This run uses the IHP SG13G2 PDK with a modified .lib file. The gates' delay, capacitance and power values were changed, so the results differ from those of the original IHP SG13G2. The other PDK files (.lef, .gds, wire RC) are unchanged.

`config.mk`:
```
export PLATFORM = ihp-sg13g2
export DESIGN_NAME = id_exe_skid_flat
export DESIGN_NICKNAME = d
export VERILOG_FILES = /design/src/rtl/id_exe_skid_pkg.sv /design/src/rtl/id_exe_skid_if.sv /design/src/rtl/id_exe_skid_pipe_slot.sv /design/src/rtl/id_exe_skid.sv /design/src/flat_wrapper.sv
export SDC_FILE = /design/constraint.sdc
export NUM_CORES = 1
export LEC_CHECK = 0
export ABC_AREA = 1
export BUFFER_PORTS_ARGS = -buffer_cell sg13g2_buf_4
export CAP_MARGIN = 20
export CORE_UTILIZATION = 50
export CTS_CLUSTER_SIZE = 6
export DETAILED_ROUTE_END_ITERATION = 10
export LIB_FILES = /design/modified/sg13g2_stdcell_typ_1p20V_25C.lib
export PLACE_DENSITY_LB_ADDON = 0.3
export SLEW_MARGIN = 10
export SYNTH_ARGS = -nofsm -noshare
export SYNTH_HDL_FRONTEND = slang
export SYNTH_SLANG_ARGS = --single-unit
```
`constraint.sdc`:
```
create_clock -name clk -period 1.36 [get_ports clk]
set_input_delay 0.272 -clock clk [delete_from_list [all_inputs] [get_ports clk]]
set_output_delay 0.272 -clock clk [all_outputs]
set_load 0.05 [all_outputs]
```
`src/rtl/id_exe_skid_pkg.sv`:
```
// Shared decode/execute definitions: word and register-index widths, ALU commands,
// the decoded-op payload carried across the ID/EXE boundary, and the skid occupancy states.
package id_exe_skid_pkg;

  localparam int WORD_LEN          = 32;
  localparam int REG_FILE_ADDR_LEN = 5;

  typedef enum logic [3:0] {
    EXE_NOP = 4'd0,
    EXE_ADD,
    EXE_SUB,
    EXE_AND,
    EXE_OR,
    EXE_NOR,
    EXE_XOR,
    EXE_SLL,
    EXE_SRA,
    EXE_SRL,
    EXE_MOV,
    EXE_MVN
  } execmd_t;

  typedef struct packed {
    logic [WORD_LEN-1:0]          val1;
    logic [WORD_LEN-1:0]          val2;
    execmd_t                      exe_cmd;
    logic [REG_FILE_ADDR_LEN-1:0] dest;
    logic                         wb_en;
    logic                         mem_r_en;
    logic                         mem_w_en;
    logic [WORD_LEN-1:0]          st_val;
  } id_exe_payload_t;

  // Occupancy of the main/skid pair: EMPTY, main only, main plus skid.
  typedef enum logic [1:0] {
    ST_EMPTY = 2'd0,
    ST_ONE   = 2'd1,
    ST_FULL  = 2'd2
  } skid_state_t;

endpackage

```
`src/rtl/id_exe_skid_if.sv`:
```
// Valid/ready channel carrying one decoded op; master drives the op, slave returns ready.
interface id_exe_skid_if
  import id_exe_skid_pkg::*;
#(
  parameter int DATA_W = WORD_LEN,
  parameter int DEST_W = REG_FILE_ADDR_LEN
) ();

  logic              valid;
  logic              ready;
  logic [DATA_W-1:0] val1;
  logic [DATA_W-1:0] val2;
  execmd_t           exe_cmd;
  logic [DEST_W-1:0] dest;
  logic              wb_en;
  logic              mem_r_en;
  logic              mem_w_en;
  logic [DATA_W-1:0] st_val;

  modport master (
    output valid, val1, val2, exe_cmd, dest, wb_en, mem_r_en, mem_w_en, st_val,
    input  ready
  );

  modport slave (
    input  valid, val1, val2, exe_cmd, dest, wb_en, mem_r_en, mem_w_en, st_val,
    output ready
  );

endinterface

```
`src/rtl/id_exe_skid_pipe_slot.sv`:
```
// One pipeline slot: a payload register with its valid bit. clear beats load;
// clear drops only the valid bit so the payload keeps its last value.
module id_exe_skid_pipe_slot #(
  parameter type T = logic
) (
  input  logic clk,
  input  logic rst,
  input  logic load,
  input  logic clear,
  input  T     d,
  output logic valid,
  output T     q
);

  // NOTE: state registers use non-blocking assignments so every flop samples
  // pre-edge values regardless of process ordering.
  // NOTE: the payload is reset alongside the valid bit so the outputs read
  // all-zero after reset rather than power-up garbage.
  always_ff @(posedge clk) begin
    if (rst) begin
      valid <= 1'b0;
      q     <= '0;
    end else if (clear) begin
      valid <= 1'b0;
    end else if (load) begin
      valid <= 1'b1;
      q     <= d;
    end
  end

endmodule

```
`src/rtl/id_exe_skid.sv`:
```
// Decode-to-execute boundary with a 2-entry skid buffer and registered in_ready.
// Optional stall counter on out_valid & !out_ready: define ID_EXE_STALL_CNT_EN.
module id_exe_skid
  import id_exe_skid_pkg::*;
#(
  parameter int DATA_W = WORD_LEN,
  parameter int DEST_W = REG_FILE_ADDR_LEN
`ifdef ID_EXE_STALL_CNT_EN
  ,
  parameter int CNT_W  = 32
`endif
) (
  input  logic                clk,
  input  logic                rst,
  input  logic                flush,
  id_exe_skid_if.slave        in_if,
  id_exe_skid_if.master       out_if
`ifdef ID_EXE_STALL_CNT_EN
  ,
  output logic [CNT_W-1:0]    stall_cnt
`endif
);

  typedef struct packed {
    logic [DATA_W-1:0] val1;
    logic [DATA_W-1:0] val2;
    execmd_t           exe_cmd;
    logic [DEST_W-1:0] dest;
    logic              wb_en;
    logic              mem_r_en;
    logic              mem_w_en;
    logic [DATA_W-1:0] st_val;
  } payload_t;

  skid_state_t state, state_n;

  payload_t in_pl, main_d, main_q, skid_q;
  logic     main_valid, skid_valid;
  logic     main_load, main_from_skid, main_drop;
  logic     skid_load, skid_drop;
  logic     in_fire, out_fire;

  assign in_pl = '{
    val1:     in_if.val1,
    val2:     in_if.val2,
    exe_cmd:  in_if.exe_cmd,
    dest:     in_if.dest,
    wb_en:    in_if.wb_en,
    mem_r_en: in_if.mem_r_en,
    mem_w_en: in_if.mem_w_en,
    st_val:   in_if.st_val
  };

  // skid_valid is itself a flop, so in_ready never sees out_ready combinationally.
  assign in_if.ready = ~skid_valid;
  assign in_fire     = in_if.valid & ~skid_valid;
  assign out_fire    = main_valid & out_if.ready;

  always_ff @(posedge clk) begin
    if (rst) state <= ST_EMPTY;
    else     state <= state_n;
  end

  // NOTE: every signal driven here gets a default first so no path leaves it
  // unassigned and infers a latch.
  always_comb begin
    state_n        = state;
    main_load      = 1'b0;
    main_from_skid = 1'b0;
    main_drop      = 1'b0;
    skid_load      = 1'b0;
    skid_drop      = 1'b0;

    unique case (state)
      ST_EMPTY: begin
        if (in_fire) begin
          main_load = 1'b1;
          state_n   = ST_ONE;
        end
      end
      ST_ONE: begin
        if (in_fire && out_fire) begin
          main_load = 1'b1;
        end else if (in_fire) begin
          skid_load = 1'b1;
          state_n   = ST_FULL;
        end else if (out_fire) begin
          main_drop = 1'b1;
          state_n   = ST_EMPTY;
        end
      end
      ST_FULL: begin
        if (out_fire) begin
          main_load      = 1'b1;
          main_from_skid = 1'b1;
          skid_drop      = 1'b1;
          state_n        = ST_ONE;
        end
      end
      default: state_n = ST_EMPTY;
    endcase

    // A redirect discards everything, including an op accepted this same cycle.
    if (flush) begin
      state_n        = ST_EMPTY;
      main_load      = 1'b0;
      main_from_skid = 1'b0;
      skid_load      = 1'b0;
      main_drop      = 1'b1;
      skid_drop      = 1'b1;
    end
  end

  assign main_d = main_from_skid ? skid_q : in_pl;

  id_exe_skid_pipe_slot #(.T(payload_t)) u_main (
    .clk   (clk),
    .rst   (rst),
    .load  (main_load),
    .clear (main_drop),
    .d     (main_d),
    .valid (main_valid),
    .q     (main_q)
  );

  id_exe_skid_pipe_slot #(.T(payload_t)) u_skid (
    .clk   (clk),
    .rst   (rst),
    .load  (skid_load),
    .clear (skid_drop),
    .d     (in_pl),
    .valid (skid_valid),
    .q     (skid_q)
  );

  assign out_if.valid    = main_valid;
  assign out_if.val1     = main_q.val1;
  assign out_if.val2     = main_q.val2;
  assign out_if.exe_cmd  = main_q.exe_cmd;
  assign out_if.dest     = main_q.dest;
  assign out_if.st_val   = main_q.st_val;
  // Side-effecting controls are masked so a bubble can never write back or touch memory.
  assign out_if.wb_en    = main_q.wb_en    & main_valid;
  assign out_if.mem_r_en = main_q.mem_r_en & main_valid;
  assign out_if.mem_w_en = main_q.mem_w_en & main_valid;

`ifdef ID_EXE_STALL_CNT_EN
  always_ff @(posedge clk) begin
    if (rst)                           stall_cnt <= '0;
    else if (main_valid && !out_if.ready) stall_cnt <= stall_cnt + 1'b1;
  end
`endif

endmodule

```
`src/flat_wrapper.sv`:
```
// flat-port wrapper written by rule: the top's interface ports become plain ports
module id_exe_skid_flat import id_exe_skid_pkg::*;
#(
  parameter int DATA_W = WORD_LEN,
  parameter int DEST_W = REG_FILE_ADDR_LEN

)
  (clk, rst, flush, in_if_valid, in_if_val1, in_if_val2, in_if_exe_cmd, in_if_dest, in_if_wb_en, in_if_mem_r_en, in_if_mem_w_en, in_if_st_val, in_if_ready, out_if_valid, out_if_val1, out_if_val2, out_if_exe_cmd, out_if_dest, out_if_wb_en, out_if_mem_r_en, out_if_mem_w_en, out_if_st_val, out_if_ready);
  id_exe_skid_if #(.DATA_W(DATA_W), .DEST_W(DEST_W)) in_if_i ();
  id_exe_skid_if #(.DATA_W(DATA_W), .DEST_W(DEST_W)) out_if_i ();
  input  logic clk;
  input  logic rst;
  input  logic flush;
  input wire logic [$bits(in_if_i.valid)-1:0] in_if_valid;
  input wire logic [$bits(in_if_i.val1)-1:0] in_if_val1;
  input wire logic [$bits(in_if_i.val2)-1:0] in_if_val2;
  input wire logic [$bits(in_if_i.exe_cmd)-1:0] in_if_exe_cmd;
  input wire logic [$bits(in_if_i.dest)-1:0] in_if_dest;
  input wire logic [$bits(in_if_i.wb_en)-1:0] in_if_wb_en;
  input wire logic [$bits(in_if_i.mem_r_en)-1:0] in_if_mem_r_en;
  input wire logic [$bits(in_if_i.mem_w_en)-1:0] in_if_mem_w_en;
  input wire logic [$bits(in_if_i.st_val)-1:0] in_if_st_val;
  output wire logic [$bits(in_if_i.ready)-1:0] in_if_ready;
  output wire logic [$bits(out_if_i.valid)-1:0] out_if_valid;
  output wire logic [$bits(out_if_i.val1)-1:0] out_if_val1;
  output wire logic [$bits(out_if_i.val2)-1:0] out_if_val2;
  output wire logic [$bits(out_if_i.exe_cmd)-1:0] out_if_exe_cmd;
  output wire logic [$bits(out_if_i.dest)-1:0] out_if_dest;
  output wire logic [$bits(out_if_i.wb_en)-1:0] out_if_wb_en;
  output wire logic [$bits(out_if_i.mem_r_en)-1:0] out_if_mem_r_en;
  output wire logic [$bits(out_if_i.mem_w_en)-1:0] out_if_mem_w_en;
  output wire logic [$bits(out_if_i.st_val)-1:0] out_if_st_val;
  input wire logic [$bits(out_if_i.ready)-1:0] out_if_ready;
  assign in_if_i.valid = in_if_valid;
  assign in_if_i.val1 = in_if_val1;
  assign in_if_i.val2 = in_if_val2;
  assign in_if_i.exe_cmd = in_if_exe_cmd;
  assign in_if_i.dest = in_if_dest;
  assign in_if_i.wb_en = in_if_wb_en;
  assign in_if_i.mem_r_en = in_if_mem_r_en;
  assign in_if_i.mem_w_en = in_if_mem_w_en;
  assign in_if_i.st_val = in_if_st_val;
  assign in_if_ready = in_if_i.ready;
  assign out_if_valid = out_if_i.valid;
  assign out_if_val1 = out_if_i.val1;
  assign out_if_val2 = out_if_i.val2;
  assign out_if_exe_cmd = out_if_i.exe_cmd;
  assign out_if_dest = out_if_i.dest;
  assign out_if_wb_en = out_if_i.wb_en;
  assign out_if_mem_r_en = out_if_i.mem_r_en;
  assign out_if_mem_w_en = out_if_i.mem_w_en;
  assign out_if_st_val = out_if_i.st_val;
  assign out_if_i.ready = out_if_ready;
  id_exe_skid #(.DATA_W(DATA_W), .DEST_W(DEST_W)) u_core (.clk(clk), .rst(rst), .flush(flush), .in_if(in_if_i), .out_if(out_if_i));
endmodule
```
`ihp-sg13g2_excerpts/config.mk`:
```
# From ihp-sg13g2/config.mk (excerpt)
# A value set with ?= is a default, which the design's own settings replace.
export DONT_USE_CELLS += \
sg13g2_lgcp_1 \
sg13g2_sighold \
sg13g2_slgcp_1 \
sg13g2_dfrbp_2
export MIN_ROUTING_LAYER    ?= Metal2
export MAX_ROUTING_LAYER    ?= Metal5
```
`ihp-sg13g2_excerpts/tech.lef`:
```
# From ihp-sg13g2/lef/sg13g2_tech.lef (excerpt)
LAYER Metal2
  TYPE ROUTING ;
  DIRECTION VERTICAL ;
  PITCH 0.48 ;
  WIDTH 0.20 ;
END Metal2
LAYER Metal3
  TYPE ROUTING ;
  DIRECTION HORIZONTAL ;
  PITCH 0.42 ;
  WIDTH 0.20 ;
END Metal3
LAYER Metal4
  TYPE ROUTING ;
  DIRECTION VERTICAL ;
  PITCH 0.48 ;
  WIDTH 0.20 ;
END Metal4
LAYER Metal5
  TYPE ROUTING ;
  DIRECTION HORIZONTAL ;
  PITCH 0.42 ;
  WIDTH 0.20 ;
END Metal5
# From ihp-sg13g2/lef/sg13g2_stdcell.lef (excerpt)
SITE CoreSite
  CLASS CORE ;
  SIZE 0.48 BY 3.78 ;
END CoreSite
```
`ihp-sg13g2_excerpts/setRC.tcl`:
```
# From ihp-sg13g2/setRC.tcl (excerpt)
# Resistance in kohm and capacitance in pF, per um of wire. Final timing uses extracted values instead.
set_layer_rc -layer Metal2 -resistance 2.53519E-03 -capacitance 1.69121E-04
set_layer_rc -layer Metal3 -resistance 1.54329E-03 -capacitance 1.82832E-04
set_layer_rc -layer Metal4 -resistance 6.31424E-04 -capacitance 1.66454E-04
set_layer_rc -layer Metal5 -resistance 6.84051E-04 -capacitance 8.57431E-05
set_wire_rc -signal -resistance 2.07259E-03 -capacitance 1.73072E-04
set_wire_rc -clock -resistance 2.48603E-03 -capacitance 1.44812E-04
```
`ihp-sg13g2_excerpts/modified/cells.lib`:
```
/* modified .lib (not the original values) */
/* An excerpt, not the whole library; the values are the modified ones that the flow read. It holds,
   for a selection of cell families, the type with the most instances after synthesis of the first
   run. Some cells of the worst setup path after layout of the first run are included. Delay tables
   are given for some arcs of that path, cut to the rows and columns near its slews and loads. The
   other tables are samples, cut to their first index points. Everything else is left out. */
/* /design/modified/sg13g2_stdcell_typ_1p20V_25C.lib (modified) */
library (sg13g2_stdcell_typ_1p20V_25C) {
  delay_model : table_lookup;
  capacitive_load_unit (1,pf);
  leakage_power_unit : "1pW";
  time_unit : "1ns";
  voltage_unit : "1V";
  input_threshold_pct_fall : 50;
  input_threshold_pct_rise : 50;
  nom_voltage : 1.2;
  output_threshold_pct_fall : 50;
  output_threshold_pct_rise : 50;
  slew_lower_threshold_pct_fall : 20;
  slew_lower_threshold_pct_rise : 20;
  slew_upper_threshold_pct_fall : 80;
  slew_upper_threshold_pct_rise : 80;
  power_lut_template (POWER_7x7ds1) {
    variable_1 : input_transition_time;
    variable_2 : total_output_net_capacitance;
  }
  lu_table_template (TIMING_DELAY_7x7ds1) {
    variable_1 : input_net_transition;
    variable_2 : total_output_net_capacitance;
  }
  power_lut_template (passive_POWER_7x1ds1) {
    variable_1 : input_transition_time;
  }
  cell (sg13g2_a21oi_1) {
    area : 9.072;
    cell_leakage_power : 105.319;
    pin (Y) {
      direction : "output";
      function : "!((A1*A2)+B1)";
      timing () {
        related_pin : "A1";
        timing_sense : negative_unate;
        timing_type : combinational;
        cell_fall (TIMING_DELAY_7x7ds1) {
          index_1 ("0.0186, 0.0966, 0.174");
          index_2 ("0.001, 0.0234");
          values ( \
            "0.0379077, 0.128906", \
            "0.0658873, 0.169236", \
            "0.0833916, 0.204707" \
          );
        }
      }
      internal_power () {
        related_pin : "B1";
        rise_power (POWER_7x7ds1) {
          index_1 ("0.0186, 0.0966");
          index_2 ("0.001, 0.0234");
          values ( \
            "0.0030426, 0.00364966", \
            "0.00296195, 0.00331201" \
          );
        }
      }
    }
    pin (A1) {
      direction : "input";
      capacitance : 0.00340573;
      rise_capacitance : 0.00337409;
      fall_capacitance : 0.00343737;
    }
    pin (A2) {
      direction : "input";
      capacitance : 0.00344592;
      rise_capacitance : 0.00349828;
      fall_capacitance : 0.00339357;
    }
    pin (B1) {
      direction : "input";
      capacitance : 0.00325247;
      rise_capacitance : 0.00333214;
      fall_capacitance : 0.0031728;
    }
  }
  cell (sg13g2_and2_1) {
    area : 9.072;
    cell_leakage_power : 126.601;
    pin (X) {
      direction : "output";
      function : "(A*B)";
      timing () {
        related_pin : "A";
        timing_sense : positive_unate;
        timing_type : combinational;
        cell_fall (TIMING_DELAY_7x7ds1) {
          index_1 ("0.0186, 0.0966, 0.174");
          index_2 ("0.001, 0.0234");
          values ( \
            "0.0496148, 0.0988222", \
            "0.079145, 0.129579", \
            "0.0975506, 0.149395" \
          );
        }
      }
    }
    pin (A) {
      direction : "input";
      capacitance : 0.00264426;
      rise_capacitance : 0.00264614;
      fall_capacitance : 0.00264237;
    }
    pin (B) {
      direction : "input";
      capacitance : 0.00263756;
      rise_capacitance : 0.00269308;
      fall_capacitance : 0.00258205;
    }
  }
  cell (sg13g2_and3_1) {
    area : 12.7008;
    pin (X) {
      direction : "output";
      function : "(A*B*C)";
      timing () {
        related_pin : "A";
        timing_sense : positive_unate;
        timing_type : combinational;
        cell_rise (TIMING_DELAY_7x7ds1) {
          index_1 ("0.0186, 0.0966, 0.174");
          index_2 ("0.001, 0.0234");
          values ( \
            "0.0791124, 0.145647", \
            "0.107096, 0.17408", \
            "0.127467, 0.195802" \
          );
        }
      }
    }
    pin (A) {
      direction : "input";
      capacitance : 0.00263715;
      rise_capacitance : 0.00262974;
      fall_capacitance : 0.00264454;
    }
    pin (B) {
      direction : "input";
      capacitance : 0.00261499;
      rise_capacitance : 0.00265879;
      fall_capacitance : 0.00257118;
    }
    pin (C) {
      direction : "input";
      capacitance : 0.00262338;
      rise_capacitance : 0.00267967;
      fall_capacitance : 0.00256708;
    }
  }
  cell (sg13g2_buf_1) {
    area : 7.2576;
    cell_leakage_power : 156.65;
    pin (X) {
      direction : "output";
      function : "A";
    }
    pin (A) {
      direction : "input";
      capacitance : 0.00210495;
      rise_capacitance : 0.00213224;
      fall_capacitance : 0.00207767;
    }
  }
  cell (sg13g2_buf_2) {
    area : 9.072;
    pin (X) {
      direction : "output";
      function : "A";
      timing () {
        related_pin : "A";
        timing_sense : positive_unate;
        timing_type : combinational;
        cell_rise (TIMING_DELAY_7x7ds1) {
          index_1 ("0.0186, 0.0966, 0.174");
          index_2 ("0.001, 0.0468, 0.078");
          values ( \
            "0.0487794, 0.109796, 0.147871", \
            "0.0813523, 0.143309, 0.181343", \
            "0.102428, 0.165673, 0.203765" \
          );
        }
      }
    }
    pin (A) {
      direction : "input";
      capacitance : 0.00243591;
      rise_capacitance : 0.00247659;
      fall_capacitance : 0.00239523;
    }
  }
  cell (sg13g2_dfrbpq_1) {
    area : 48.9888;
    cell_leakage_power : 1005.72;
    pin (Q) {
      direction : "output";
      function : "IQ";
      timing () {
        related_pin : "CLK";
        timing_sense : non_unate;
        timing_type : rising_edge;
        cell_rise (TIMING_DELAY_7x7ds1) {
          index_1 ("0.0186, 0.0966");
          index_2 ("0.001, 0.0234, 0.039");
          values ( \
            "0.173506, 0.245927, 0.294008", \
            "0.21521, 0.288269, 0.336479" \
          );
        }
      }
    }
    pin (CLK) {
      direction : "input";
      capacitance : 0.00232653;
      rise_capacitance : 0.00249425;
      fall_capacitance : 0.00213085;
      internal_power () {
        rise_power (passive_POWER_7x1ds1) {
          index_1 ("0.0186, 0.0966");
          values ( \
            "0.0135876, 0.0131124" \
          );
        }
      }
    }
    pin (D) {
      direction : "input";
      capacitance : 0.00119248;
      rise_capacitance : 0.00118401;
      fall_capacitance : 0.00120096;
    }
    pin (RESET_B) {
      direction : "input";
      capacitance : 0.00427279;
      rise_capacitance : 0.00428114;
      fall_capacitance : 0.00426584;
    }
    ff (IQ,IQN) {
      clear : "RESET_B'";
      clocked_on : "CLK";
      next_state : "D";
    }
  }
  cell (sg13g2_inv_1) {
    area : 5.4432;
    cell_leakage_power : 78.754;
    pin (Y) {
      direction : "output";
      function : "!(A)";
      timing () {
        related_pin : "A";
        timing_sense : negative_unate;
        timing_type : combinational;
        cell_rise (TIMING_DELAY_7x7ds1) {
          index_1 ("0.0186, 0.0966");
          index_2 ("0.001, 0.0234");
          values ( \
            "0.01748, 0.0721624", \
            "0.0338584, 0.108272" \
          );
        }
      }
      internal_power () {
        related_pin : "A";
        rise_power (POWER_7x7ds1) {
          index_1 ("0.0186, 0.0966, 0.174");
          index_2 ("0.001, 0.0234");
          values ( \
            "0.00167021, 0.00214778", \
            "0.00166971, 0.00188194", \
            "0.00187154, 0.00182067" \
          );
        }
      }
    }
    pin (A) {
      direction : "input";
      capacitance : 0.00249468;
      rise_capacitance : 0.0025397;
      fall_capacitance : 0.00244967;
    }
  }
  cell (sg13g2_nand2_1) {
    area : 7.2576;
    cell_leakage_power : 84.4954;
    pin (Y) {
      direction : "output";
      function : "!(A*B)";
      timing () {
        related_pin : "A";
        timing_sense : negative_unate;
        timing_type : combinational;
        cell_rise (TIMING_DELAY_7x7ds1) {
          index_1 ("0.0186, 0.0966, 0.174");
          index_2 ("0.001, 0.0234, 0.039");
          values ( \
            "0.0333955, 0.127685, 0.191241", \
            "0.0642472, 0.190384, 0.256208", \
            "0.0796436, 0.240063, 0.313748" \
          );
        }
      }
    }
    pin (A) {
      direction : "input";
      capacitance : 0.00323224;
      rise_capacitance : 0.00327896;
      fall_capacitance : 0.00318553;
    }
    pin (B) {
      direction : "input";
      capacitance : 0.00333549;
      rise_capacitance : 0.00346755;
      fall_capacitance : 0.00320342;
    }
  }
  cell (sg13g2_nor2_1) {
    area : 7.2576;
    cell_leakage_power : 75.4604;
    pin (Y) {
      direction : "output";
      function : "!(A+B)";
      timing () {
        related_pin : "A";
        timing_sense : negative_unate;
        timing_type : combinational;
        cell_rise (TIMING_DELAY_7x7ds1) {
          index_1 ("0.0186, 0.0966, 0.174");
          index_2 ("0.001, 0.0234, 0.039");
          values ( \
            "0.0641803, 0.264563, 0.401925", \
            "0.100384, 0.312181, 0.450005", \
            "0.120056, 0.35373, 0.493312" \
          );
        }
      }
    }
    pin (A) {
      direction : "input";
      capacitance : 0.00334475;
      rise_capacitance : 0.0033134;
      fall_capacitance : 0.0033761;
    }
    pin (B) {
      direction : "input";
      capacitance : 0.00321097;
      rise_capacitance : 0.00329205;
      fall_capacitance : 0.00312987;
    }
  }
  cell (sg13g2_tiehi) {
    area : 7.2576;
    cell_leakage_power : 63.8727;
    pin (L_HI) {
      direction : "output";
      function : "1";
    }
  }
}
```
(results with the modified .lib)
=== Word-level counts from Yosys, hierarchy flattened ===
Index checks and enable logic that the tools add are counted.

* Equality and inequality tests: 6
* Multiplexer cells: 22
* Bitwise logic cells: 8
* Reduce and logical (&&, ||, !) cells: 8

{| class="wikitable"
|+ Operators by type and width
! operator !! number
|-
| 108-bit 2-to-1 mux || 1
|-
| 1-bit 2-to-1 mux || 14
|-
| 2-bit 2-to-1 mux || 5
|-
| 2-bit one-hot mux with 3 select lines || 1
|-
| 2-bit OR reduction || 3
|-
| 1-bit bitwise AND || 5
|-
| 2-bit by 1-bit != test with 1-bit output (second input constant) || 2
|-
| 2-bit AND reduction || 2
|-
| 4-bit AND reduction || 1
|-
| 3-bit by 1-bit != test with 1-bit output (second input constant) || 1
|-
| 1-bit NOT || 3
|-
| 1-bit one-hot mux with 3 select lines || 1
|-
| 2-bit by 1-bit equality test with 1-bit output (second input constant) || 1
|-
| 2-bit equality test (second input constant) || 1
|-
| 2-bit logical NOT || 1
|-
| 2-bit != test (second input constant) || 1
|-
| 1-bit logical AND || 1
|}

* Register bits after elaboration: 220
* Bits of input ports: 113
* Output and inout bits: 110
* Logic and storage cells: 63

=== Logic depth before layout (Yosys ltp) ===
Gate-level depths: netlist of the first run.

* Depth in word-level cells: 8
* Mapped depth: 11
* Mapped depth without buffers: 8

=== Cells and area by module ===
Synthesis of the first run repeated with hierarchy kept, for this count alone.

* Cells, all modules: 2,044
* Area, all modules: 28,985.0 um^2

{| class="wikitable"
|+ By module, submodules not included
! module !! instances !! cells an instance !! area an instance (um^2) !! seq. area each (um^2)
|-
| id_exe_skid_pipe_slot || 2 || 821 || 12,693.5 || 5,339.8
|-
| id_exe_skid || 1 || 402 || 3,598.0 || 98.0
|}

=== Worst setup path before layout of the first run ===
No wires, ideal clock.

* Kind: flip-flop to output port
* Start: register u_core.u_main.valid
* End: output port out_if_mem_r_en
* Data arrival time: 0.990 ns
* Data required time: 1.088 ns
* Setup slack: 0.098 ns
* Cell stages (with the launch flop): 3
* Path buffers: 0
* Path through: dfrbpq_1 -> inv_1 -> nor2_1

* Cells in the longest elaborated chain, start to end: 1

{| class="wikitable"
|+ Ends and longest elaborated chain
! what !! RTL line !! source
|-
| start, declared || id_exe_skid_pipe_slot.sv:11 || <nowiki>output logic valid,</nowiki>
|-
| start signal, assigned || id_exe_skid_pipe_slot.sv:21 || <nowiki>valid <= 1'b0;</nowiki>
|-
| start signal, assigned || id_exe_skid_pipe_slot.sv:24 || <nowiki>valid <= 1'b0;</nowiki>
|-
| start signal, assigned || id_exe_skid_pipe_slot.sv:26 || <nowiki>valid <= 1'b1;</nowiki>
|-
| 1-bit bitwise AND || id_exe_skid.sv:144 || <nowiki>assign out_if.mem_r_en = main_q.mem_r_en & main_valid;</nowiki>
|-
| end, declared || flat_wrapper.sv:30 || <nowiki>output wire logic [$bits(out_if_i.mem_r_en)-1:0] out_if_mem_r_en;</nowiki>
|}

No other way between the ends.

=== Worst setup path in the final report of the first run ===
* Start: register u_core.state[1]
* End: register u_core.u_main.q[105] (netlist bit)

* Cells in the longest elaborated chain, start to end: 5
* Elaborated cells between the ends (all ways): 12
* Those cells by class: eq/ne: 2; mux: 7; bitwise: 1; reduce/logical: 2

{| class="wikitable"
|+ Ends and longest elaborated chain
! what !! RTL line !! source
|-
| start, declared || id_exe_skid.sv:35 || <nowiki>skid_state_t state, state_n;</nowiki>
|-
| start signal, assigned || id_exe_skid.sv:61 || <nowiki>else state <= state_n;</nowiki>
|-
| parallel branches: the longest is 5 deep, another holds 1-bit one-hot mux with 3 select lines || -- ||
|-
| end signal, assigned || id_exe_skid_pipe_slot.sv:22 || <nowiki>q <= '0;</nowiki>
|-
| end signal, assigned || id_exe_skid_pipe_slot.sv:27 || <nowiki>q <= d;</nowiki>
|-
| end, declared || id_exe_skid_pipe_slot.sv:12 || <nowiki>output T q</nowiki>
|}

Parallel ways; which one is timed is not known.
A chain may end at the register's enable or synchronous reset.

=== Cells and area after synthesis of the first run, for the excerpt's cell types ===
{| class="wikitable"
|+ Instances and area
! library cell !! number !! total area (um^2)
|-
| inv_1 || 434 || 2,362.3
|-
| a21oi_1 || 320 || 2,903.0
|-
| dfrbpq_1 || 220 || 10,777.5
|-
| buf_1 || 136 || 987.0
|-
| and2_1 || 114 || 1,034.2
|-
| nand2_1 || 101 || 733.0
|-
| buf_2 || 11 || 99.8
|-
| nor2_1 || 5 || 36.3
|-
| and3_1 || 1 || 12.7
|-
| tiehi || 1 || 7.3
|-
| types not in the excerpt (11) || 183 || 2,583.7
|-
| all cells || 1,526 || 21,536.9
|}

=== Worst setup path after layout of the first run, arc by arc ===
Loads are pin plus wire capacitance. Wire resistance can move a delay away from a plain table lookup.

* Kind: flip-flop to flip-flop
* Clock arrival at the launching flip-flop: 0.2448 ns

{| class="wikitable"
|+ Arc by arc
! library cell !! arc !! edge in and out !! input wire delay (ns) !! slew at the input (ns) !! output load (pF) !! cell delay (ns)
|-
| dfrbpq_1 || CLK to Q || rise to rise || 0.0000 || 0.0198 || 0.0212 || 0.2391
|-
| and2_1 || B to X || rise to rise || 0.0004 || 0.1035 || 0.0188 || 0.1398
|-
| and3_1 || A to X || rise to rise || 0.0002 || 0.0765 || 0.0105 || 0.1282
|-
| buf_2 || A to X || rise to rise || 0.0001 || 0.0524 || 0.0524 || 0.1306
|-
| buf_2 || A to X || rise to rise || 0.0004 || 0.0987 || 0.0408 || 0.1351
|-
| buf_2 || A to X || rise to rise || 0.0013 || 0.0807 || 0.0348 || 0.1201
|-
| a21oi_1 || A1 to Y || rise to fall || 0.0001 || 0.0701 || 0.0058 || 0.0778
|-
| inv_1 || A to Y || fall to rise || 0.0001 || 0.0577 || 0.0049 || 0.0370
|-
| a21oi_1 || B1 to Y || rise to fall || 0.0000 || 0.0294 || 0.0062 || 0.0365
|-
| and2_1 || A to X || fall to fall || 0.0001 || 0.0632 || 0.0019 || 0.0686
|}

* Data arrival time: 1.3602 ns
* Data required time: 1.4786 ns
* Setup slack: 0.1184 ns

(results with the modified .lib)
==> reports/results.txt, run 1 <==
Outcome -> completed
Leak Pwr -> 1330 nW
Routed length on Metal3 -> 17.4 mm
Dpl cells -> 1940
Max-fanout violation count -> 0
Initial antenna violation count -> 0
CTS tree -> done
Largest cells by area after synthesis -> dfrbpq_1 50%, a21oi_1 13%, inv_1 11%
Fill cells -> 2126
Core Area -> 0.0422 mm^2
Final hold vios -> 0
H-tree depth -> 3
Total power draw -> 22.9 mW
Synth Warn # -> 1
Setup Buffers After CTS -> 0
Mapped Cells -> 1526
Synthesized flop and latch total -> 220
WL Metal2 -> 22.4 mm
Clk_skew -> 5.42 ps
RSZ-0062 raised after global routing -> no
Die width -> 243 um
Metal4 WL -> 557 um
Tapcell Cnt -> 0
Initial Utilization -> 51.0%
Vias in the first global route -> 10200
Post-layout net count -> 2101
Worst skew pair latency -> 250 ps
CP most frequent cell -> buf_2
Crit path DAT -> 1360 ps
DP HPWL -> 32.6 mm
Post-DRT Antenna Nets -> 0
Setup TNS -> 0 ps
Share of cells above drive strength 1 -> 16.8%
Synth area leader -> dfrbpq_1
Mapped Area -> 0.0215 mm^2
Clock period minus worst slack -> 1240 ps
Total Wirelength -> 40.3 mm
Total Routing Usage GR -> 9.17%
Share of the synthesized area in the top cell type -> 50.0%
Die H -> 243 um
Least-Margin Pin Slew -> 173 ps
Crit-path max FO -> 8
CP Cell Sequence -> and2_1 -> and3_1 -> buf_2 -> buf_2 -> buf_2 -> a21oi_1 -> inv_1 -> a21oi_1 -> and2_1
Register area share after synthesis -> 50.0%
GP Congestion -> 0.520
Crit path max-delay family -> buffers and inverters
Min-Delay Path Class -> in -> reg
Startpoint types -> register
Fmax -> 805 MHz
Die area -> 0.0588 mm^2
Vias/cell -> 4.85
Area growth, synth to finish -> 29.7%
Setup violators final -> 0
Post-route DRC -> 0
Overflow left after global routing -> 0
Root buffer cell -> buf_8
Syn Area/Cell -> 14.1 um^2
CP endpoint kind -> register
Clock Path Buffers -> 3
IO Pins -> 223
Rows -> 54
TritonCTS buffer count -> 46
Cell variety after synth -> 21
CTS clk-pin slew, worst paths -> 20 ps
Pins Over Slew Limit -> 0
Crit path required time -> 1480 ps
Buffers & Inverters on Critical Path -> 4
Worst stage delay on the critical path -> 240 ps
Slowest cell on crit path -> dfrbpq_1
Sink Count -> 220
Peak VDD IR -> 22.1 mV
Iteration-0 DRC Markers -> 363
Port buffer count -> 222
Wirelength per Cell -> 20.3 um
Pwr/cell area -> 820 mW/mm^2
Worst Path Class, Setup -> reg -> reg
Final core occ -> 66.2%
Final setup margin -> 118 ps
Post-route clock period utilization -> 91.3%
First-pass GRT wire length -> 64.1 mm
Placement Setup Slack -> 60.2 ps
Vias -> 9660
ANT cells -> 0
Max Cap Viol -> 0
Post-route insts no fill -> 1990
Worst slew margin -> 93.1%
DRT Pass-1 Iters -> 4
Largest net degree at the start of global routing -> 9
## routing by layer
layer   global-route usage, %  part of all wire, %
Metal3                   14.5                   43
Metal4                      0                  1.4
Metal5                      0                    0
Metal2                   23.1                   56
## logic make-up (layout without fill, tap and decap cells)
family                 after synthesis  count (layout)  synth area share, %
other                                1             220               0.0337
DFF                                220             220                 50.0
AOI/OAI and AO/OA                  444             444                 20.9
and+or+nand+nor                    233             233                 8.96
buffers and inverters              628             873                 20.0
## layout make-up
| cell class | instances | area, um^2 | share of cell area, % |
|---|---|---|---|
| Inverter | 437 | 2400 | 8.57 |
| Sequential cell | 220 | 10800 | 38.6 |
| Clock inverter | 1 | 7.26 | 0.0260 |
| Timing Repair Buffer | 386 | 4700 | 16.8 |
| Multi-Input combinational cell | 677 | 6440 | 23.0 |
| Tie cell | 220 | 1600 | 5.72 |
| Clock buffer | 49 | 2030 | 7.25 |
## layout by cell type, fill, tap and decap left out, drive strengths merged
master / n
nor2: 6
inv: 438
dfrbpq: 220
buf: 435
and2: 115
nor3: 1
nand2: 101
and3: 1
a21oi: 335
a221oi: 1
nand2b: 9
a21o: 108
tiehi: 220
## power by group
group	switching (mW)	internal, mW	total (mW)
logic	0.987	0.977	1.96
registers	0.0873	11.3	11.4
clock network	1.95	7.63	9.59
## state kept, by name, summed over array words and instances, names as in the netlist
signal / count
u_core.state: 2
u_core.u_main.q: 108
u_core.u_main.valid: 1
u_core.u_skid.q: 108
u_core.u_skid.valid: 1
## cells in the mapped netlist
| cell | n |
|---|---|
| buf_8 | 8 |
| tiehi | 1 |
| a21oi_1 | 320 |
| and2_1 | 114 |
| a21oi_2 | 15 |
| nor2_2 | 1 |
| buf_16 | 4 |
| nand2b_1 | 9 |
| buf_2 | 11 |
| buf_1 | 136 |
| a21o_1 | 108 |
| nor2_1 | 5 |
| inv_1 | 434 |
| and3_1 | 1 |
| buf_4 | 32 |
| a221oi_1 | 1 |
| nor3_1 | 1 |
| nand2_1 | 101 |
| inv_4 | 3 |
| dfrbpq_1 | 220 |
| and2_2 | 1 |
## final timing paths
path,start,end,slack [ps],cells after the start
hold / removal,in_if_st_val[17],u_core.u_skid.q[17]$_SDFFE_PP0P_,190,3
hold reg to reg,u_core.u_skid.valid$_SDFFE_PP0P_,u_core.u_skid.valid$_SDFFE_PP0P_,340,2
setup / recovery,u_core.state[1]$_SDFFE_PP0P_,u_core.u_main.q[105]$_SDFFE_PP0P_,120,9
setup reg to reg,u_core.state[1]$_SDFFE_PP0P_,u_core.u_main.q[105]$_SDFFE_PP0P_,120,9
## tightest hold or removal path, cell delays in order
cell	delay, ps
buf_4	50
inv_1	30
a21oi_1	50
## through the flow
stage / hold slack (ps) / area (um^2)
floorplan: 331 / 23100
global placement: 324 / 25900
detailed placement: 330 / 25900
CTS: 164 / 27900
global route: 158 / 27900
finish: 193 / 27900
## what timing repair did
action,4_1_cts,5_1_grt
setup endpoints to repair,0,3
gates resized for setup,0,3
hold buffers,0,0
endpoints found under the hold margin,0,0
Note: power is estimated with default switching activity, not from simulation.
==> run 2: changes to the inputs <==
CELL_PAD_IN_SITES_DETAIL_PLACEMENT = 1   (was unset)
CELL_PAD_IN_SITES_GLOBAL_PLACEMENT = 1   (was unset)
CORE_UTILIZATION = 44   (was 50)
(results with the modified .lib)
==> run 2 against run 1 <==
Against the previous run:
- register-to-register slack better by 20 ps
- die area increased by 12%
- via count rose by 0.39%
- highest routed layer unchanged
- clock power is 0.5% higher
- count of clock-buffer cells in the layout unchanged
- largest power group unchanged
- sequential share of layout area hardly changed
- non-clock buffer count is 1 lower
- hold slack better by 2.5 ps
- critical path type is now reg -> out
- total power increased by 0.41%
==> reports/results.txt, run 2 (synthesis results as in run 1) <==
Outcome -> completed
Sink Count -> 220 (unchanged)
Metal2 GRT Util -> 23.8% (+0.72 points)
Pins Over Slew Limit -> 0 (unchanged)
Die area -> 0.0657 mm^2 (+12%)
RSZ-0062 raised after global routing -> no
IO Pins -> 223 (unchanged)
CTS clk-pin slew, worst paths -> 20 ps (about the same)
First-pass GRT wire length -> 72.8 mm (+14%)
Iteration-0 DRC Markers -> 360 (-0.83%)
Root buffer cell -> buf_8
ANT cells -> 0 (unchanged)
Total Routing Usage GR -> 9.37% (+0.20 points)
Buffers & Inverters on Critical Path -> 2 (-2)
Reg2Reg Depth -> 10 (+1)
Area growth, synth to finish -> 29.8% (about the same)
Worst slew margin -> 91.9% (-1.2 points)
Post-layout net count -> 2100 (-0.048%)
Initial Utilization -> 44.5% (-6.5 points)
Vias -> 9698 (+0.39%)
Initial antenna violation count -> 0 (unchanged)
Tapcell Cnt -> 0 (unchanged)
Clock period minus worst slack -> 1250 ps (+9.59 ps)
Worst skew pair latency -> 250 ps (about the same)
Wirelength per Cell -> 23.4 um (+16%)
Share of cells above drive strength 1 -> 17.1% (+0.36 points)
Most frequent cells in the layout -> 434 x inv_1, 320 x a21oi_1, 228 x buf_4
Post-route clock period utilization -> 92.0% (+0.71 points)
Pwr/cell area -> 823 mW/mm^2 (+0.38%)
Port buffer count -> 222 (unchanged)
Hold path depth -> 3 (unchanged)
Clock Path Buffers -> 3 (unchanged)
Flop2flop setup slack -> 140 ps (+20 ps)
Setup Buffers After CTS -> 0 (unchanged)
Max Cap Viol -> 0 (unchanged)
Die H -> 256 um (+5.6%)
Vias in the first global route -> 10700 (+5.2%)
Stages on the worst setup path -> 3 (-6)
CP Launch Point -> u_core.u_main.valid$_SDFFE_PP0P_
Metal4 usage -> 0.0660% (+0.066 points)
Overflow left after global routing -> 0 (unchanged)
CP Cell Sequence -> inv_1 -> nor2_2 -> buf_4
Fmax -> 799 MHz (-0.77%)
Leading registers by flop count -> u_core.u_main.q: 108 flops, u_core.u_skid.q: 108 flops, u_core.state: 2 flops
Post-DRT Antenna Nets -> 0 (unchanged)
Largest net degree at the start of global routing -> 9 (unchanged)
CP endpoint kind -> output port
Final Cell Area -> 0.0279 mm^2 (about the same)
Max-fanout violation count -> 0 (unchanged)
Worst stage delay on the critical path -> 250 ps (about the same)
Worst Path Class, Setup -> reg -> out
DRT Pass-1 Iters -> 4 (unchanged)
R2r endpoint -> u_core.u_main.q[15]$_SDFFE_PP0P_
Slowest cell on crit path -> dfrbpq_1
Clk_skew -> 3.51 ps (-1.91 ps)
Rows -> 58 (+7.4%)
Min-Delay Path Class -> in -> reg
Crit-path max FO -> 4 (-4)
Crit path capture -> out_if_mem_r_en
TritonCTS buffer count -> 46 (unchanged)
Vias/cell -> 4.88 (+0.44%)
Setup violators final -> 0 (unchanged)
Commonest non-fill, non-tap cell in the layout -> inv_1
Global routing's busiest layer -> Metal2
Worst r2r src -> u_core.state[0]$_SDFFE_PP0P_
Metal3 Use GR -> 14.6% (+0.10 points)
Crit path required time -> 1090 ps (-390 ps)
Die width -> 256 um (+5.6%)
Total Wirelength -> 46.6 mm (+16%)
Crit path DAT -> 980 ps (-380 ps)
Placed Area -> 0.0259 mm^2 (about the same)
GP Congestion -> 0.521 (+0.29%)
Total power draw -> 23.0 mW (+0.41%)
H-tree depth -> 3 (unchanged)
Core Area -> 0.0484 mm^2 (+15%)
Peak VDD IR -> 19.4 mV (-12%)
Startpoint types -> register
Crit path max-delay family -> buffers and inverters
Final hold vios -> 0 (unchanged)
DP HPWL -> 37.2 mm (+14%)
Leak Pwr -> 1510 nW (+14%)
Least-Margin Pin Slew -> 203 ps (+29.3 ps)
CTS tree -> done
Post-route DRC -> 0 (unchanged)
[run 2: metrics by stage]
stage	setup TNS, ps	hold slack, ps	instances	setup WS (ps)	util (%)
final	0	195	1989	109	57.7
after global routing	0	167	1989	12.8	57.7
after CTS	0	170	1989	38.5	57.7
after detailed placement	-4.10	336	1939	-4.10	53.5
after global placement	0	328	1938	90.4	53.5
after floorplan	0	331	1745	97.6	-
[run 2: final cells by class]
| type | instances | area [um^2] |
|---|---|---|
| fillers | 3374 | 20500 |
| flip-flops and latches | 220 | 10800 |
| multi-input cells | 677 | 6450 |
| repair buffers | 385 | 4700 |
| inverters | 437 | 2400 |
| clock buffers | 49 | 2030 |
| tie cells | 220 | 1600 |
| clock inverters | 1 | 7.26 |
[run 2: how the worst min path moves through the flow]
stage                                        to  slack (ps)                        startpoint
5_1_grt        u_core.u_skid.q[83]$_SDFFE_PP0P_         170                     in_if_val1[7]
6_report       u_core.u_skid.q[84]$_SDFFE_PP0P_         200                     in_if_val1[8]
3_3_place_gp   u_core.u_skid.valid$_SDFFE_PP0P_         330  u_core.u_skid.valid$_SDFFE_PP0P_
4_1_cts        u_core.u_skid.q[84]$_SDFFE_PP0P_         170                     in_if_val1[8]
3_5_place_dp   u_core.u_skid.valid$_SDFFE_PP0P_         340  u_core.u_skid.valid$_SDFFE_PP0P_
2_1_floorplan  u_core.u_main.q[43]$_SDFFE_PP0P_         330  u_core.u_main.q[43]$_SDFFE_PP0P_
[run 2: power by group]
part | internal, mW | total, mW | switching [mW]
Clock | 7.64 | 9.64 | 2.01
Combinational | 0.975 | 2.00 | 1.02
Sequential | 11.3 | 11.4 | 0.0907
Total | 19.9 | 23.0 | 3.12
[run 2: worst register-to-register path, stage delays in order, from the launching register on]
cell and delay (ps):
dfrbpq_1 220, inv_4 40, and2_1 120, and3_1 170, buf_4 130, buf_4 100, buf_2 110, a21oi_1 70
inv_1 30, a21oi_1 30, and2_1 70
[run 2: what timing repair did]
item,CTS,global route
hold buffers,0,0
setup endpoints to repair,0,6
gates resized for setup,0,4
[run 2: metal layers]
| layer | vias to the layer above | wire [um] | part of all wire, % |
|---|---|---|---|
| Metal5 | - | 0 | 0 |
| Metal4 | 0 | 233 | 0.50 |
| Metal3 | 32 | 20000 | 43 |
| Metal2 | 4299 | 26400 | 57 |
| Metal1 | 5367 | - | - |
==> run 3: changes to the inputs <==
CORE_UTILIZATION = 40   (was 44)
CTS_BUF_LIST = sg13g2_buf_4   (was unset)
clock period = 1 ns   (was 1.36 ns; I/O delays follow)
(results with the modified .lib)
==> run 3 against run 2 <==
Against the previous run:
- the run now ends with setup timing unresolved
- via count rose by 6.1%
- hold slack lost 160 ps
- die area is 8.6% higher
- critical endpoint is now u_core.u_main.q[3]$_SDFFE_PP0P_
==> reports/results.txt, run 3 (synthesis results as in run 1) <==
DP HPWL -> 37.8 mm (+1.5%)
Commonest non-fill, non-tap cell in the layout -> inv_1
DRT Pass-1 Iters -> 5 (+1)
Worst skew pair latency -> 340 ps (+90 ps)
Worst Hold Path EP -> u_core.u_skid.q[106]$_SDFFE_PP0P_
Port buffer count -> 222 (unchanged)
Outcome -> finished, violations left
Die width -> 267 um (+4.2%)
Total Wirelength -> 52.4 mm (+13%)
Worst Path Class, Setup -> reg -> reg
Pins Over Slew Limit -> 0 (unchanged)
Largest net degree at the start of global routing -> 9 (unchanged)
Fill cells -> 3557 (+5.4%)
Clock Path Buffers -> 3 (unchanged)
Worst slew margin -> 92.9% (+0.99 points)
Die area -> 0.0713 mm^2 (+8.6%)
RSZ-0062 raised after global routing -> yes
Hold path depth -> 3 (unchanged)
Worst r2r src -> u_core.state[1]$_SDFFE_PP0P_
Most frequent cells in the layout -> 450 x inv_1, 290 x buf_4, 220 x tiehi
Reg2Reg Depth -> 8 (-2)
Total Routing Usage GR -> 9.13% (-0.25 points)
Post-route clock period utilization -> 126%
Initial antenna violation count -> 0 (unchanged)
Max-fanout violation count -> 0 (unchanged)
Post-route DRC -> 0 (unchanged)
Final hold vios -> 0 (unchanged)
Root buffer cell -> buf_4
Setup violators final -> 221 (+221)
Leak Pwr -> 1690 nW (+12%)
CTS clk-pin slew, worst paths -> 40 ps (+20 ps)
Failing checks -> setup timing
Peak VDD IR -> 16.6 mV (-14%)
Slowest cell on crit path -> dfrbpq_2
Die H -> 267 um (+4.2%)
Clk_skew -> 26.7 ps (+23.2 ps)
R2r endpoint -> u_core.u_main.q[3]$_SDFFE_PP0P_
Crit-path max FO -> 8 (+4)
Wirelength per Cell -> 25.1 um (+7.2%)
Hold path start -> in_if_val1[30]
ANT cells -> 0 (unchanged)
Total power draw -> 24.9 mW (+8.2%)
Post-layout net count -> 2169 (+3.3%)
Initial Utilization -> 40.4% (-4.1 points)
Min-Delay Path Class -> in -> reg
Final core occ -> 59.4% (+1.7 points)
Dpl cells -> 1965 (+1.3%)
Least-Margin Pin Slew -> 178 ps (-24.9 ps)
Vias -> 10300 (+6.1%)
Crit path DAT -> 1470 ps (+490 ps)
Leading registers by flop count -> u_core.u_main.q: 108 flops, u_core.u_skid.q: 108 flops, u_core.state: 2 flops
Vias in the first global route -> 11300 (+5.1%)
Vias/cell -> 4.93 (+1.1%)
Clock period minus worst slack -> 1260 ps
Max Cap Viol -> 0 (unchanged)
Pwr/cell area -> 786 mW/mm^2 (-4.6%)
Tapcell Cnt -> 0 (unchanged)
Core Area -> 0.0533 mm^2 (+10%)
H-tree depth -> 3 (unchanged)
Post-DRT Antenna Nets -> 0 (unchanged)
Sink Count -> 220 (unchanged)
Crit path required time -> 1200 ps (+110 ps)
IO Pins -> 223 (unchanged)
Startpoint types -> register
CTS tree -> done
Rows -> 61 (+5.2%)
Worst stage delay on the critical path -> 240 ps (about the same)
Flop2flop setup slack -> -260 ps (-400 ps)
Iteration-0 DRC Markers -> 423 (+18%)
Final setup margin -> -263 ps (-372 ps)
CP endpoint kind -> register
CP Cell Sequence -> nor2_2 -> and2_2 -> and2_2 -> buf_8 -> buf_16 -> buf_8 -> nand2_1 -> and2_1
Post-route insts no fill -> 2089 (+5.0%)
Area growth, synth to finish -> 47.1%
Overflow left after global routing -> 0 (unchanged)
TritonCTS buffer count -> 52 (+13%)
First-pass GRT wire length -> 78.0 mm (+7.2%)
GP Congestion -> 0.527 (+1.2%)
Share of cells above drive strength 1 -> 33.8% (+17 points)
Fmax -> 792 MHz
-- run 3: cell type report --
type	instances	area, um^2	share of cell area (%)
multi-input combinational	677	7560	23.9
inverter	437	2430	7.68
clock buffer	57	827	2.61
clock inverter	30	178	0.561
timing repair buffer	448	8310	26.2
sequential	220	10800	34.0
tie	220	1600	5.04
-- run 3: repair_timing --
| item | 4_1_cts | 5_1_grt |
|---|---|---|
| hold endpoints to repair | 0 | 4 |
| gates resized for setup | 170 | 220 |
| setup buffers | 17 | 21 |
| hold buffers | 0 | 4 |
| setup endpoints to repair | 221 | 224 |
| pin swaps | 45 | 52 |
| cloned | 0 | 0 |
-- run 3: metrics by stage --
| stage | TNS (ps) | hold slack, ps | setup slack [ps] | cell area (um^2) |
|---|---|---|---|---|
| after floorplan | -13600 | 308 | -108 | 23600 |
| after global placement | -18720 | 347 | -150 | 27200 |
| after detailed placement | -24920 | 350 | -172 | 27200 |
| after CTS | -19350 | 4.05 | -119 | 29800 |
| after global routing | -51490 | 1.32 | -314 | 31700 |
| final | -37110 | 36.3 | -263 | 31700 |
-- run 3: how the worst max path moves through the flow --
stage                                           startpoint                          endpoint  cells past startpoint
after floorplan           u_core.u_main.valid$_SDFFE_PP0P_  u_core.u_main.q[85]$_SDFFE_PP0P_                     10
after global placement                        out_if_ready   u_core.u_main.q[6]$_SDFFE_PP0P_                      9
after detailed placement                             flush  u_core.u_main.q[59]$_SDFFE_PP0P_                      8
after CTS                     u_core.state[1]$_SDFFE_PP0P_  u_core.u_skid.q[66]$_SDFFE_PP0P_                      9
after global routing          u_core.state[1]$_SDFFE_PP0P_   u_core.u_main.q[3]$_SDFFE_PP0P_                      8
final                         u_core.state[1]$_SDFFE_PP0P_   u_core.u_main.q[3]$_SDFFE_PP0P_                      8
-- run 3: worst max-delay path, delay by kind of cell (launching register included) --
| kind | cells | cell delay, ps |
|---|---|---|
| DFF | 1 | 240 |
| and+or+nand+nor | 5 | 650 |
| buffers and inverters | 3 | 230 |
-- run 3: layer usage --
layer	wire length (um)	share of wire [%]	vias up	track usage (%)
Metal1	-	-	5548	-
Metal2	30600	58	4619	24.1
Metal5	0	0	-	0
Metal4	1060	2.0	0	0.0900
Metal3	20800	40	127	13.4
-- run 3: report_power, final --
group / internal, mW / switching (mW) / total (mW)
clock network: 3.48 / 2.19 / 5.67
registers: 15.3 / 0.128 / 15.4
logic: 2.16 / 1.67 / 3.82
total: 20.9 / 3.99 / 24.9
